<file path="src/rtl/alu_op_sequencer.sv">
// alu_op_sequencer: queues {func, operand, last} ops and sequences them into the ALU,
// returning the final accumulator value through a valid/ready result port.
module alu_op_sequencer #(
    parameter int DEPTH = 4,
    parameter int CNT_W = 4
) (
    input  logic             Clock,
    input  logic             Reset_b,
    input  logic             op_valid,
    output logic             op_ready,
    input  logic [1:0]       op_func,
    input  logic [3:0]       op_data,
    input  logic             op_last,
    output logic [1:0]       alu_func,
    output logic [3:0]       alu_data,
    output logic             alu_clr,
    input  logic [7:0]       alu_result,
    output logic             res_valid,
    output logic [7:0]       res_data,
    output logic [CNT_W-1:0] res_count,
    input  logic             res_ready,
    output logic             busy
);
    localparam int AW = $clog2(DEPTH);
    localparam logic [2:0] IDLE   = 3'd0;
    localparam logic [2:0] CLEAR  = 3'd1;
    localparam logic [2:0] EXEC   = 3'd2;
    localparam logic [2:0] SETTLE = 3'd3;
    localparam logic [2:0] RESULT = 3'd4;

    logic [2:0]       state;
    logic [6:0]       mem [DEPTH];
    logic [AW:0]      wp, rp;
    logic [CNT_W-1:0] count;
    logic [6:0]       head;
    logic             empty, full, push, pop;

    // Pointers carry one extra wrap bit so full and empty are distinguishable.
    assign empty     = wp == rp;
    assign full      = (wp[AW] != rp[AW]) && (wp[AW-1:0] == rp[AW-1:0]);
    assign head      = mem[rp[AW-1:0]];
    assign push      = op_valid && !full;
    assign pop       = (state == EXEC) && !empty;
    assign op_ready  = !full;
    assign busy      = state != IDLE;
    assign alu_clr   = state == CLEAR;
    assign res_valid = state == RESULT;
    assign alu_func  = pop ? head[6:5] : 2'b11;
    assign alu_data  = pop ? head[4:1] : 4'd0;

    always_ff @(posedge Clock) begin
        if (push) mem[wp[AW-1:0]] <= {op_func, op_data, op_last};
    end

    always_ff @(posedge Clock or negedge Reset_b) begin
        if (!Reset_b) begin
            state     <= IDLE;
            wp        <= '0;
            rp        <= '0;
            count     <= '0;
            res_data  <= '0;
            res_count <= '0;
        end else begin
            if (push) wp <= wp + 1'b1;
            if (pop) rp <= rp + 1'b1;
            case (state)
                // A push seen in IDLE starts CLEAR next cycle so the op is poppable right after.
                IDLE: if (!empty || push) state <= CLEAR;
                CLEAR: begin
                    count <= '0;
                    state <= EXEC;
                end
                EXEC: if (pop) begin
                    count <= &count ? count : count + 1'b1;
                    if (head[0]) state <= SETTLE;
                end
                // The ALU register holds the last op's result one cycle after the pop.
                SETTLE: begin
                    res_data  <= alu_result;
                    res_count <= count;
                    state     <= RESULT;
                end
                RESULT: if (res_ready) state <= IDLE;
                default: state <= IDLE;
            endcase
        end
    end
endmodule

</file>
<file path="config.mk">
export PLATFORM = asap7
export DESIGN_NAME = alu_op_sequencer
export DESIGN_NICKNAME = d
export VERILOG_FILES = /design/src/rtl/alu_op_sequencer.sv
export SDC_FILE = /design/constraint.sdc
export NUM_CORES = 1
export LEC_CHECK = 0
export ABC_AREA = 1
export BUFFER_PORTS_ARGS = -buffer_cell BUFx3_ASAP7_75t_R
export CAP_MARGIN = 0
export CORE_ASPECT_RATIO = 1.75
export CORE_MARGIN = 2
export CORE_UTILIZATION = 50
export CORNER = TC
export CTS_BUF_LIST = BUFx16f_ASAP7_75t_R
export DETAILED_ROUTE_END_ITERATION = 12
export PLACE_DENSITY = 0.73
export SYNTH_ARGS = -nofsm -noshare
export SYNTH_HDL_FRONTEND = slang
export SYNTH_SLANG_ARGS = --single-unit
export TNS_END_PERCENT = 1
</file>
<file path="constraint.sdc">
# times in ps, capacitances in fF
create_clock -name Clock -period 330 [get_ports Clock]
set_clock_uncertainty 20 [all_clocks]
set_input_delay 16.5 -clock Clock [delete_from_list [all_inputs] [get_ports Clock]]
set_output_delay 16.5 -clock Clock [all_outputs]
set_load 0.5 [all_outputs]
</file>
==> results_dict.tcl <==
set metrics [dict create \
    finalPower_w 0.00120 \
    area_growth_pct 24.9 \
    cts_tree "built" \
    slowest_stage "DFFASRHQNx1" \
    cp.arrival_ps 280 \
    ys_top_cells_by_count "68 x INVx1, 64 x OAI21x1, 28 x DFFHQNx1, 25 x DFFASRHQNx1, 17 x OA21x2" \
    first_global_vias 2790 \
    synth_area_leaders "DFFASRHQNx1 23%, DFFHQNx1 19%, OAI21x1 18%, INVx1 7.1%, OA21x2 4.1%" \
    grtUsageTotal_pct 6.08 \
    final_hold_viol_count 0 \
    grt-ovfl-total 0 \
    clkSinkCount 53 \
    drive_gt1_share_pct 28.7 \
    yosysUniqueCellTypes 26 \
    numCtsBuffers 5 \
    ant_nets 0 \
    post-place-ws_ps 39.1 \
    synth.cell_area_um2 42.0 \
    synth_top_area_share_pct 22.6 \
    initial_core_util_pct 51.5 \
    port_buffers 40 \
    slew_headroom_pct 64.7 \
    grt_first_pass_wirelength_um 1380 \
    finalNonFillerCells 496 \
    design.die.area_um2 176 \
    clk_latency_ps 42 \
    drt_wl_total_um 861 \
    yosysTopAreaCell "DFFASRHQNx1" \
    fp.dieH_um 16.1 \
    synth-seq-cells 53 \
    root_buffer "BUFx16f" \
    period_needed_ps 317 \
    fp.dieW_um 10.9 \
    tns_ps 0 \
    rsz0062_at_grt "no" \
    power.density_nw_per_um2 22900 \
    dp.cells 465 \
    diodes 0 \
    leakagePower_nw 39.4 \
    drtIter0Drc 18 \
    slew_viol_final 0 \
    cts.htree.levels 2 \
    synthCells 316 \
    maxCapViolCount 0 \
    worst_slack_ps 13.5 \
    cts_buffer_depth 2 \
    synth_warnings 1 \
    setup_viol 0 \
    fmax_ghz 3.16 \
    first_pass_iters 2 \
    path_max_fanout 5 \
    wl_per_cell_um 1.74 \
    whs_ps 0.772 \
    viasPerCell 5.81 \
    drc 0 \
    ys_seq_area_share_pct 42.0 \
    cp_slowest_stage_delay_ps 78 \
    path_clk_slew_ps 12 \
    dp_hpwl_um 654 \
    grt_max_degree 29 \
    postSynthAreaPerCell_um2 0.133 \
    core_area_um2 81.5 \
    cp.required_ps 294 \
    vias 2884 \
    fin_crit_sh_pct 95.9 \
    hp-class "in2async" \
    yosys.cell_count.top_type "INVx1" \
    critical_path_class "reg2out" \
    ir_drop_v 0.00585 \
    outcome "complete, no violations" \
    end_kind "output port" \
    gp_congestion 0.546 \
    synthFlopType "DFFHQNx1" \
    num_rows 44 \
    final_nets 426 \
    crit_top_cell "BUFx3" \
    start_kind "flip-flop" \
    pin_count 41 \
    tightest_slew_ps 113 \
    crit_chain "NAND2x2 > NOR2x2 > INVx1 > AOI21x1 > BUFx3 > OA21x2 > BUFx3" \
    synthArstFlopShare_pct 47.2 \
]
[routing by layer]
layer  vias to the layer above  wire [um]  GRT usage (%)
M6                           0          0              0
M3                         120        501           14.6
M5                           0         23           1.77
M1                        1160          -              -
M4                          19         57           1.81
M2                        1585        278           10.7
M7                           -          0              0
[state kept, by name, summed over array words and instances (netlist names)]
name       count
rp             3
mem           28
count          4
wp             3
res_data       8
state          3
res_count      4
[final cells by class]
cell class	instances	area, um^2
timing repair buffer	71	5.99
multi-input combinational	182	20.3
tie	25	1.09
fill	459	29.0
tap	88	2.57
clock inverter	3	0.190
inverter	69	3.03
clock buffer	5	1.60
sequential	53	17.6
[metrics by stage]
step | util [%] | area (um^2)
floorplan | - | 43.0
global placement | 60.0 | 48.9
detailed placement | 60.0 | 48.9
CTS | 64.2 | 52.3
global route | 64.4 | 52.4
finish | 64.4 | 52.4
[worst max-delay path, delay by kind of cell, from the launching register on]
family	cells	cell delay [ps]
DFF	1	78
and+or+nand+nor	2	43
AOI/OAI and AO/OA	2	45
buffers and inverters	3	70
[report_power, final]
part	internal (W)	total, W	leakage [nW]	switching [W]
logic	0.000267	0.000651	26.2	0.000384
clock network	0.000108	0.000179	2.74	0.0000717
registers	0.000324	0.000368	10.5	0.0000436
[logic make-up after synthesis]
family	Yosys count	synth area share (%)
AO/OA/AOI/OAI	107	28.4
XOR/XNOR	11	4.31
buffers and inverters	80	9.59
flip-flops	53	42.0
other	1	0.104
AND/OR/NAND/NOR	64	15.6
[path summary, 6_finish.rpt]
path | startpoint | slack [ps] | to | cells past startpoint
worst max register to register | state[0]$_DFFE_PN0P_ | 45 | rp[1]$_DFFE_PN0P_ | 8
worst max-delay path | state[0]$_DFFE_PN0P_ | 13 | alu_data[2] | 7
worst min register to register | mem[1][6]$_DFFE_PP_ | 41 | mem[1][6]$_DFFE_PP_ | 3
min in group Clock | op_valid | 2 | state[0]$_DFFE_PN0P_ | 4
worst min-delay path | Reset_b | 0.8 | rp[2]$_DFFE_PN0P_ | 3
max in group asynchronous | Reset_b | 261 | wp[1]$_DFFE_PN0P_ | 3
[cells in the final DEF (no fill, tap or decap), drive strengths merged]
cell	instances
DFFHQN	28
XNOR2	3
OR4	1
TIEHI	25
BUF	76
AO21	14
NAND2	19
OA21	17
OR3	3
OAI21	64
NOR3	2
XOR2	8
AND2	5
AOI21	6
NAND3	6
AO22	6
DFFASRHQN	25
INV	72
AND3	15
NOR2	13
[what timing repair did]
| action | CTS | global route |
|---|---|---|
| cloned | 0 | 0 |
| hold endpoints to repair | 62 | 0 |
| resized for setup | 0 | 1 |
| setup buffers | 3 | 1 |
| hold buffers | 19 | 0 |
| setup endpoints to repair | 2 | 5 |
No activity file was read; power rests on OpenSTA's default activity.
